[src/rtl/result_bus_arbiter.sv]
// Round-robin owner of the shared 4:1 ALU result mux: grants one unit per
// transfer, captures the muxed result and offers it on a valid/ready port.
module result_bus_arbiter #(
    parameter int WIDTH = 32
) (
    input  logic             clk,
    input  logic             reset,
    input  logic [3:0]       req,
    input  logic [WIDTH-1:0] mux_out,
    output logic             sel_en,
    output logic             sel_dr,
    output logic             sel_control,
    output logic [3:0]       gnt,
    output logic [WIDTH-1:0] out_data,
    output logic             out_valid,
    input  logic             out_ready
);

    typedef enum logic [1:0] {
        IDLE   = 2'd0,
        SELECT = 2'd1,
        DRIVE  = 2'd2
    } state_t;

    state_t           state_q, state_d;
    logic [1:0]       ptr_q, ptr_d;
    logic [1:0]       w_q, w_d;
    logic [WIDTH-1:0] data_q, data_d;
    logic [1:0]       winner;

    // First requester found scanning upward from the pointer, wrapping 3 -> 0.
    function automatic logic [1:0] rr_pick(input logic [3:0] r, input logic [1:0] p);
        logic [1:0] idx;
        logic [1:0] pick;
        logic       found;
        pick  = p;
        found = 1'b0;
        for (int k = 0; k < 4; k++) begin
            idx = p + 2'(k);
            if (!found && r[idx]) begin
                pick  = idx;
                found = 1'b1;
            end
        end
        return pick;
    endfunction

    assign winner = rr_pick(req, ptr_q);

    always_ff @(posedge clk) begin
        if (reset) begin
            state_q <= IDLE;
            ptr_q   <= 2'd0;
            w_q     <= 2'd0;
            data_q  <= '0;
        end else begin
            state_q <= state_d;
            ptr_q   <= ptr_d;
            w_q     <= w_d;
            data_q  <= data_d;
        end
    end

    always_comb begin
        state_d   = state_q;
        ptr_d     = ptr_q;
        w_d       = w_q;
        data_d    = data_q;
        sel_en    = 1'b0;
        gnt       = 4'b0000;
        out_valid = 1'b0;
        unique case (state_q)
            IDLE: begin
                if (|req) begin
                    w_d     = winner;
                    state_d = SELECT;
                end
            end
            SELECT: begin
                // req is deliberately not looked at here; the winner drops it next cycle.
                sel_en  = 1'b1;
                gnt     = 4'b0001 << w_q;
                data_d  = mux_out;
                ptr_d   = w_q + 2'd1;
                state_d = DRIVE;
            end
            DRIVE: begin
                out_valid = 1'b1;
                if (out_ready) begin
                    if (|req) begin
                        w_d     = winner;
                        state_d = SELECT;
                    end else begin
                        state_d = IDLE;
                    end
                end
            end
            default: state_d = IDLE;
        endcase
    end

    assign sel_dr      = w_q[1];
    assign sel_control = w_q[0];
    assign out_data    = data_q;

endmodule

[config.mk]
export PLATFORM = ihp-sg13g2
export DESIGN_NAME = result_bus_arbiter
export DESIGN_NICKNAME = d
export VERILOG_FILES = /design/src/rtl/result_bus_arbiter.sv
export SDC_FILE = /design/constraint.sdc
export NUM_CORES = 1
export LEC_CHECK = 0
export ABC_CLOCK_PERIOD_IN_PS = 900
export BUFFER_PORTS_ARGS = -buffer_cell sg13g2_buf_2
export CAP_MARGIN = 10
export CELL_PAD_IN_SITES_DETAIL_PLACEMENT = 0
export CELL_PAD_IN_SITES_GLOBAL_PLACEMENT = 1
export CORE_UTILIZATION = 37
export DETAILED_ROUTE_END_ITERATION = 6
export PLACE_DENSITY_LB_ADDON = 0.1
export SLEW_MARGIN = 40
export SYNTH_ARGS = -nofsm -noshare
export SYNTH_HDL_FRONTEND = slang
export SYNTH_SLANG_ARGS = --single-unit
[constraint.sdc]
create_clock -name clk -period 0.9 [get_ports clk]
set_input_delay 0.135 -clock clk [delete_from_list [all_inputs] [get_ports clk]]
set_output_delay 0.135 -clock clk [all_outputs]
set_load 0.01 [all_outputs]
==> flow_summary.json, run 1 <==
{
  "core_area_um2": 7929,
  "grt_overflow": 0,
  "cpLargestDelayFamily": "simple AND/OR/NAND/NOR gates",
  "hold_path_end": "out_data[5]$_SDFFE_PP0P_",
  "outcome": "complete, but fails checks",
  "syn_avg_cell_area_um2": 16.42,
  "cts_made_buffers": 9,
  "r2r-end": "out_data[21]$_SDFFE_PP0P_",
  "yosys.area.top_type_share_pct": 60.00,
  "holdPathStages": 3,
  "fp-row-count": 23,
  "yosys_register_bits": 38,
  "finalHoldViolCount": 0,
  "drv_cap": 0,
  "end_kind": "primary output",
  "layout_setup_ws_ns": -0.07024,
  "setup_viol": 31,
  "track_usage_pct": 6.049,
  "insertion_delay_ns": 0.22,
  "remaining_drc_errors": 0,
  "io_buffers": 78,
  "via_per_inst": 4.767,
  "r2r_start": "state_q[1]$_SDFFE_PP0P_",
  "tapCellCount": 0,
  "peakVddDrop_uv": 8908,
  "max_stage_delay_ns": 0.20,
  "path_clk_slew_ns": 0.04,
  "die_area_um2": 16020,
  "crit_slowest_cell": "dfrbpq_2",
  "utilization_pct": 58.74,
  "ctsHoldBuffers": 0,
  "relSlewSlack_pct": 92.77,
  "fin_setup_tns_ns": -1.274,
  "path_buf_inv": 2,
  "io_pins": 79,
  "drt_wl_total_um": 7006,
  "seq_area_frac_synth_pct": 60.00,
  "hold_path.class": "input pin to register",
  "critical_path_class": "register to primary output",
  "worstRegToRegCells": 8,
  "grt_pass1_vias": 1713,
  "p_seq_share_pct": 64.9,
  "rsz0062_at_grt": "true",
  "fin_nets": 374,
  "pwr-share-clk_pct": 19.8,
  "cts_root_buffer": "buf_4",
  "diodes": 0,
  "cts_buffer_depth": 2,
  "post-dp-hpwl_um": 5515,
  "violations": "negative setup slack",
  "die_w_um": 126.6,
  "grt_pass1_wl_um": 10570,
  "power.internal_mw": 3.113,
  "yosysMostFrequentCell": "nand2_1",
  "yosys.area.top_type": "dfrbpq_1",
  "fin_crit_sh_pct": 107.8,
  "first_pass_iters": 4,
  "netlist_area_um2": 3103,
  "initial_core_util_pct": 39.13,
  "period_needed_ns": 0.9702,
  "die_y_um": 126.6,
  "drive_gt1_share_pct": 38.81,
  "hp-start": "mux_out[5]",
  "antenna_found_initial": 0,
  "gp_congestion": 0.5043,
  "clock-sinks": 38,
  "timing_max_transition_violations_final": 0,
  "first_iter_violations": 48,
  "netlist_top_cells_area": "dfrbpq_1, nand2_1, a21oi_1",
  "synth.distinct_cells": 20,
  "worstPathMaxFanout": 3,
  "wl_per_cell_um": 20.91,
  "cp_cell_sequence": "nand2b_2, buf_8, nor3_2, buf_2",
  "critPathArrivalTime_ns": 0.84,
  "synthFlopType": "dfrbpq_1",
  "worstSetupStartpointType": "register",
  "vias": 1597,
  "synthesis.instances": 189,
  "cts_tree": "built",
  "max_freq_mhz": 1031,
  "ant_nets": 0,
  "p_leak_nw": 224.6,
  "p_per_area_nw_per_um2": 819.8,
  "finalClockSkew_ns": 0.004649,
  "area_delta_synth_final_pct": 50.12,
  "tightest_slew_ns": 0.1814,
  "switching_share_pct": 18.47,
  "cp.required_ns": 0.76,
  "drv_fanout": 0,
  "netlist_top_cells_count": "nand2_1, dfrbpq_1, a21oi_1",
  "dp.cells": 315,
  "r2r_setup_slack_ns": -0.05,
  "power_frac_comb_pct": 15.3,
  "h-tree-depth": 3,
  "stdcell_count": 335,
  "yosysWarnings": 1,
  "p_switching_mw": 0.7054,
  "grt_max_degree": 9
}
## cell type report
class,instances,area (um^2)
Clock buffer,9,130.6
Clock inverter,2,10.89
Fill cell,476,3271
Inverter,6,39.92
Multi-Input combinational cell,133,1188
Sequential cell,38,1865
Tie cell,38,275.8
Timing Repair Buffer,109,1147
## worst min-delay path: stages
cell     delay (ns)
buf_2          0.06
nand2_1        0.03
a21oi_1        0.04
## sequential cells by signal, summed over array words and instances (netlist names)
signal	flops
out_data	32
w_q	2
ptr_q	2
state_q	2
## stage by stage
step	power (mW)	worst slack (ns)	area, um^2	hold WS (ns)
2_1_floorplan	2.729	0.07850	3371	0.1897
3_3_place_gp	3.004	0.02954	4266	0.2824
3_5_place_dp	3.004	-0.01269	4266	0.2856
4_1_cts	3.825	-0.09993	4570	0.06814
5_1_grt	3.994	-0.1289	4658	0.05979
6_report	3.818	-0.07024	4658	0.07422
## how the worst max path moves through the flow
stage / start / to / slack, ns / depth (start not counted)
2_1_floorplan: state_q[1]$_SDFFE_PP0P_ / gnt[2] / 0.08 / 6
3_3_place_gp: req[2] / w_q[1]$_SDFFE_PP0P_ / 0.03 / 6
3_5_place_dp: state_q[1]$_SDFFE_PP0P_ / out_data[2]$_SDFFE_PP0P_ / -0.01 / 6
4_1_cts: state_q[1]$_SDFFE_PP0P_ / gnt[3] / -0.1 / 5
5_1_grt: state_q[1]$_SDFFE_PP0P_ / gnt[1] / -0.13 / 4
6_report: state_q[1]$_SDFFE_PP0P_ / gnt[1] / -0.07 / 4
## repair_timing
item / CTS / global route
pin swaps: 2 / 3
setup endpoints to repair: 11 / 40
setup buffers: 8 / 2
endpoints found under the hold margin: 0 / 0
gates resized for setup: 18 / 14
## power by group through the flow
stage	combinational, mW	sequential [mW]	clock (mW)
CTS	0.561	2.48	0.787
finish	0.584	2.48	0.756
global route	0.646	2.49	0.862
global placement	0.503	2.50	0
floorplan	0.213	2.52	0
detailed placement	0.503	2.50	0
## kinds of logic (layout without fill, tap and decap cells)
| logic type | after synthesis | after routing | share of synthesized area, % |
|---|---|---|---|
| compound gates | 45 | 45 | 13.63 |
| xor+xnor | 1 | 1 | 0.4678 |
| buf+inv | 17 | 126 | 4.327 |
| flops | 38 | 38 | 60.00 |
| other cells | 1 | 38 | 0.2339 |
| simple gates | 87 | 87 | 21.35 |
## layer usage
metal | wire (um) | global-route usage (%) | up-vias
Metal5 | 0 | 0 | -
Metal4 | 37 | 0 | 0
Metal1 | - | - | 899
Metal2 | 3969 | 15.17 | 686
Metal3 | 2999 | 9.672 | 12
## cells in the final DEF (no fill, tap or decap), types with 8 or more instances in the layout
master    netlist  routed
a21oi_1        36      30
buf_1           6      13
buf_2           4      85
buf_4           1       9
buf_8           0      10
dfrbpq_1       38      36
nand2_1        65      57
nand2_2         0       8
tiehi           1      38
No activity file was read; power rests on OpenSTA's default activity.
==> run 2: changes to the inputs <==
--- a/config.mk
+++ b/config.mk
@@ -10,6 +10,7 @@
 export CAP_MARGIN = 10
 export CELL_PAD_IN_SITES_DETAIL_PLACEMENT = 0
 export CELL_PAD_IN_SITES_GLOBAL_PLACEMENT = 1
+export CORE_ASPECT_RATIO = 1.1
 export CORE_UTILIZATION = 37
 export DETAILED_ROUTE_END_ITERATION = 6
 export PLACE_DENSITY_LB_ADDON = 0.1
==> run 2 against run 1 <==
Against the previous run:
- the flow still finishes with violations (negative setup slack)
- combinational power down 3%
- wire length down 2.3%
- via count down 2.3%
- total power down 0.53%
- clock power down 0.8%
- register-to-register slack worse by 0.02 ns
- hold slack better by 0.0012 ns
- clock skew down 0.0033 ns
- first-iteration DRC count unchanged
- largest power group unchanged
- non-clock buffer count up 3
- fmax down 2.0%
==> flow_summary.json, run 2 (same netlist as run 1, synthesis figures left out) <==
{
  "post-dp-hpwl_um": 5513,
  "worstPathMaxFanout": 8,
  "cts_buffer_depth": 2,
  "multi_input_area_um2": 1134,
  "drv_cap": 0,
  "cp_cell_sequence": "nand2b_2, inv_4, buf_1, buf_16, buf_8",
  "grt_overflow": 0,
  "drt_wl_total_um": 6844,
  "layout_setup_ws_ns": -0.09009,
  "via_per_inst": 4.618,
  "mostFrequentLayoutCells": "buf_2, nand2_1, tiehi, a21oi_1, dfrbpq_1",
  "rsz0062_at_grt": "true",
  "die_y_um": 131.0,
  "cts_made_buffers": 9,
  "fillCellCount": 490,
  "p_leak_nw": 246.2,
  "fp-row-count": 25,
  "path_depth": 5,
  "relSlewSlack_pct": 92.88,
  "cp.required_ns": 0.76,
  "ant_nets": 0,
  "layout_commonest_cell": "buf_2",
  "fin_crit_sh_pct": 110.0,
  "grt_pass1_vias": 1685,
  "diodes": 0,
  "max_stage_delay_ns": 0.19,
  "vias": 1561,
  "gp_congestion": 0.5224,
  "antenna_found_initial": 0,
  "utilization_pct": 56.46,
  "tightest_slew_ns": 0.1786,
  "drive_gt1_share_pct": 35.21,
  "drv_fanout": 0,
  "fin_setup_tns_ns": -0.6337,
  "period_needed_ns": 0.9901,
  "grt_max_degree": 9,
  "hold_path.class": "input pin to register",
  "path_clk_slew_ns": 0.04,
  "cpLargestDelayFamily": "buffers and inverters",
  "worstSetupStartpointType": "register",
  "wl_per_cell_um": 20.25,
  "core_area_um2": 8210,
  "insertion_delay_ns": 0.22,
  "ctsHoldBuffers": 0,
  "p_per_area_nw_per_um2": 819.3,
  "peakVddDrop_uv": 6643,
  "finalHoldViolCount": 0,
  "first_iter_violations": 48,
  "path_buf_inv": 4,
  "largest_reg_flops": 32,
  "cts_root_buffer": "buf_4",
  "crit_slowest_cell": "dfrbpq_2",
  "remaining_drc_errors": 0,
  "first_pass_iters": 6,
  "grt_pass1_wl_um": 10480,
  "die_w_um": 122.3,
  "h-tree-depth": 3,
  "tapCellCount": 0,
  "violations": "negative setup slack",
  "finalClockSkew_ns": 0.001380,
  "max_freq_mhz": 1010,
  "setup_viol": 14,
  "timing_max_transition_violations_final": 0,
  "clock-sinks": 38,
  "end_kind": "primary output",
  "critical_path_class": "register to primary output",
  "seqCellArea_um2": 1865,
  "initial_core_util_pct": 37.79,
  "holdPathStages": 3,
  "io_pins": 79,
  "area_delta_synth_final_pct": 49.42,
  "outcome": "complete, but fails checks",
  "cts_tree": "built",
  "finalPower_mw": 3.798,
  "io_buffers": 78,
  "die_area_um2": 16030,
  "worstRegToRegCells": 7,
  "fin_nets": 377,
  "track_usage_pct": 5.938,
  "critPathArrivalTime_ns": 0.86
}
[run 2: cell count changes in the layout (fill, tap and decap cells not counted), moves of 6 or more]
| cell | previous run | this run |
|---|---|---|
| a21oi_2 | 6 | 0 |
| nand2_1 | 57 | 64 |
| nand2_2 | 8 | 1 |
| a21oi_1 | 30 | 36 |
[run 2: cell type report]
| cell class | count | share of cell area, % |
|---|---|---|
| flip-flops and latches | 38 | 40.23 |
| repair buffers | 112 | 25.40 |
| multi-input cells | 133 | 24.46 |
| tie cells | 38 | 5.949 |
| clock buffers | 9 | 2.818 |
| inverters | 6 | 0.9002 |
| clock inverters | 2 | 0.2348 |
[run 2: timing repair]
| item | in CTS | in global routing |
|---|---|---|
| endpoints found under the hold margin | 0 | 0 |
| pin swaps | 1 | 2 |
| setup endpoints to repair | 14 | 30 |
| resized for setup | 12 | 13 |
| setup buffers | 5 | 5 |
[run 2: worst reg2reg max path: stages, from the launching register on]
cell and delay [ns]:
dfrbpq_2 0.19, buf_4 0.07, buf_8 0.07, a221oi_1 0.17, buf_1 0.12, o21ai_1 0.05, o21ai_1 0.08, nor2b_1 0.10
[run 2: path summary, 6_finish.rpt]
check	startpoint	endpoint	slack [ns]
setup / recovery	state_q[1]$_SDFFE_PP0P_	sel_en	-0.09
hold / removal	mux_out[27]	out_data[27]$_SDFFE_PP0P_	0.08
setup reg to reg	state_q[1]$_SDFFE_PP0P_	w_q[1]$_SDFFE_PP0P_	-0.07
hold reg to reg	out_data[1]$_SDFFE_PP0P_	out_data[1]$_SDFFE_PP0P_	0.29
[run 2: report_power, final]
group	internal, mW	switching [mW]
logic	0.302	0.267
clock network	0.373	0.377
registers	2.43	0.0451
total	3.11	0.689
[run 2: metal layers]
metal   global-route usage [%]  vias up  wire [um]
Metal3                   9.095        6       2803
Metal1                       -      905          -
Metal5                       0        -          0
Metal2                   15.19      650       4002
Metal4                       0        0         37
[run 2: through the flow]
| stage | std cells | hold WS, ns | area (um^2) | worst slack [ns] |
|---|---|---|---|---|
| finish | 338 | 0.07543 | 4636 | -0.09009 |
| CTS | 334 | 0.06614 | 4518 | -0.1259 |
| detailed placement | 318 | 0.2864 | 4266 | -0.02973 |
| global placement | 318 | 0.2823 | 4266 | 0.02862 |
| global route | 338 | 0.05340 | 4636 | -0.1477 |
| floorplan | 226 | 0.1897 | 3371 | 0.07850 |
==> run 3: changes to the inputs <==
--- a/config.mk
+++ b/config.mk
@@ -14,6 +14,7 @@
 export CORE_UTILIZATION = 37
 export DETAILED_ROUTE_END_ITERATION = 6
 export PLACE_DENSITY_LB_ADDON = 0.1
+export SETUP_SLACK_MARGIN = 0.3
 export SLEW_MARGIN = 40
 export SYNTH_ARGS = -nofsm -noshare
 export SYNTH_HDL_FRONTEND = slang
==> run 3 against run 2 <==
Against the previous run:
- the flow still finishes with violations (negative setup slack)
- utilization increased by 9.0 points
- fmax is 1.8% lower
- combinational power grew 39%
- count of clock-buffer cells in the layout did not move
- hold slack barely moved
- worst setup slack worse by 0.018 ns
- clock skew up 0.0027 ns
- sequential power about the same
- non-clock buffer count is 51 higher
==> flow_summary.json, run 3 (same netlist as run 1, synthesis figures left out) <==
{
  "outcome": "complete, but fails checks",
  "violations": "negative setup slack",
  "finalHoldViolCount": 0,
  "grt_pass1_wl_um": 10890,
  "max_freq_mhz": 992.3,
  "fillCellCount": 444,
  "drv_cap": 0,
  "fin_nets": 428,
  "drt_wl_total_um": 7530,
  "setup_viol": 37,
  "worstPathMaxFanout": 4,
  "hold_path_end": "out_data[11]$_SDFFE_PP0P_",
  "vias": 1701,
  "worstRegToRegCells": 9,
  "largest_reg_flops": 32,
  "cp_cell_sequence": "nand2b_2, buf_8, inv_8, buf_2, buf_16, buf_8, buf_8, nor2_1, nor3_1",
  "io_buffers": 78,
  "finalPower_mw": 4.030,
  "remaining_drc_errors": 0,
  "relSlewSlack_pct": 91.28,
  "worstSetupStartpointType": "register",
  "peakVddDrop_uv": 8137,
  "post-dp-hpwl_um": 5455,
  "initial_core_util_pct": 37.79,
  "utilization_pct": 65.50,
  "wl_per_cell_um": 19.36,
  "cp.required_ns": 0.99,
  "tapCellCount": 0,
  "crit_top_cell": "buf_8",
  "p_leak_nw": 213.3,
  "antenna_found_initial": 0,
  "first_pass_iters": 4,
  "track_usage_pct": 6.205,
  "timing_max_transition_violations_final": 0,
  "path_clk_slew_ns": 0.04,
  "die_y_um": 131.0,
  "layout_setup_ws_ns": -0.1078,
  "cts_root_buffer": "buf_4",
  "mostFrequentLayoutCells": "buf_2, buf_1, nand2_1, tiehi, dfrbpq_1",
  "grt_pass1_vias": 1781,
  "diodes": 0,
  "ant_nets": 0,
  "die_area_um2": 16030,
  "period_needed_ns": 1.008,
  "fin_crit_sh_pct": 112.0,
  "r2r-end": "ptr_q[1]$_SDFFE_PP0P_",
  "r2r_setup_slack_ns": -0.11,
  "layout_commonest_cell": "buf_2",
  "grt_overflow": 0,
  "area_delta_synth_final_pct": 73.33,
  "drv_fanout": 0,
  "hp-start": "mux_out[11]",
  "cts_tree": "built",
  "die_w_um": 122.3,
  "max_stage_delay_ns": 0.19,
  "first_iter_violations": 57,
  "insertion_delay_ns": 0.22,
  "grt_max_degree": 9,
  "crit_slowest_cell": "dfrbpq_2",
  "hold_path.class": "input pin to register",
  "core_area_um2": 8210,
  "fp-row-count": 25,
  "critPathArrivalTime_ns": 1.10,
  "cts_buffer_depth": 2,
  "via_per_inst": 4.373,
  "clock-sinks": 38,
  "r2r_start": "state_q[1]$_SDFFE_PP0P_",
  "fin_setup_tns_ns": -2.626,
  "io_pins": 79,
  "drive_gt1_share_pct": 43.96,
  "end_kind": "register",
  "h-tree-depth": 3,
  "gp_congestion": 0.5022,
  "cts_made_buffers": 9,
  "tightest_slew_ns": 0.2186,
  "p_per_area_nw_per_um2": 749.3,
  "holdPathStages": 3,
  "finalClockSkew_ns": 0.004100,
  "rsz0062_at_grt": "true",
  "critical_path_class": "register to register"
}
==> run 3: changes by cell type in the layout (fill, tap and decap cells not counted), sizes merged <==
| cell | previous run | this run |
|---|---|---|
| buf | 121 | 172 |
==> run 3: worst max-delay path: cells and delay by family (launching register included) <==
family / cells / cell delay (ns)
AND/OR/NAND/NOR: 3 / 0.28
flip-flops: 1 / 0.19
buffers and inverters: 6 / 0.42
==> run 3: power breakdown <==
group	internal, mW	switching, mW	total, mW
combinational	0.448	0.343	0.791
sequential	2.44	0.0430	2.48
clock	0.373	0.386	0.759
total	3.26	0.772	4.03
==> run 3: metal layers <==
layer	up-vias	GRT usage [%]	wire [um]
Metal1	1010	-	-
Metal2	674	15.11	4284
Metal3	15	10.13	3139
Metal4	2	0	85
Metal5	-	0	21
==> run 3: repair_timing <==
item,in CTS,in global routing
pin swaps,0,20
gates resized for setup,20,63
setup buffers,34,26
hold buffers,0,0
setup endpoints to repair,78,78
==> run 3: area by class of cell <==
class,instances,area (um^2),share of cell area (%)
Clock buffer,9,130.6,2.429
Inverter,6,47.17,0.8772
Tie cell,38,275.8,5.128
Multi-Input combinational cell,133,1306,24.29
Sequential cell,38,1871,34.78
Clock inverter,2,10.89,0.2024
Timing Repair Buffer,163,1736,32.29
==> run 3: how the worst max path moves through the flow <==
stage,from,to,depth (start not counted),slack (ns)
3_5_place_dp,state_q[1]$_SDFFE_PP0P_,out_data[1]$_SDFFE_PP0P_,5,0.01
2_1_floorplan,state_q[1]$_SDFFE_PP0P_,w_q[1]$_SDFFE_PP0P_,4,0.15
4_1_cts,state_q[1]$_SDFFE_PP0P_,gnt[3],6,-0.10
3_3_place_gp,req[1],w_q[1]$_SDFFE_PP0P_,6,0.003
5_1_grt,state_q[1]$_SDFFE_PP0P_,gnt[3],6,-0.18
6_report,state_q[1]$_SDFFE_PP0P_,ptr_q[1]$_SDFFE_PP0P_,9,-0.11
==> run 3: through the flow <==
| stage | setup slack [ns] | hold slack, ns | instances | area (um^2) |
|---|---|---|---|---|
| floorplan | 0.1520 | 0.1897 | 226 | 3500 |
| global placement | 0.002626 | 0.2840 | 318 | 4264 |
| detailed placement | 0.01214 | 0.2876 | 318 | 4264 |
| CTS | -0.1027 | 0.06370 | 363 | 4756 |
| global route | -0.1788 | 0.04919 | 389 | 5378 |
| finish | -0.1078 | 0.07531 | 389 | 5378 |
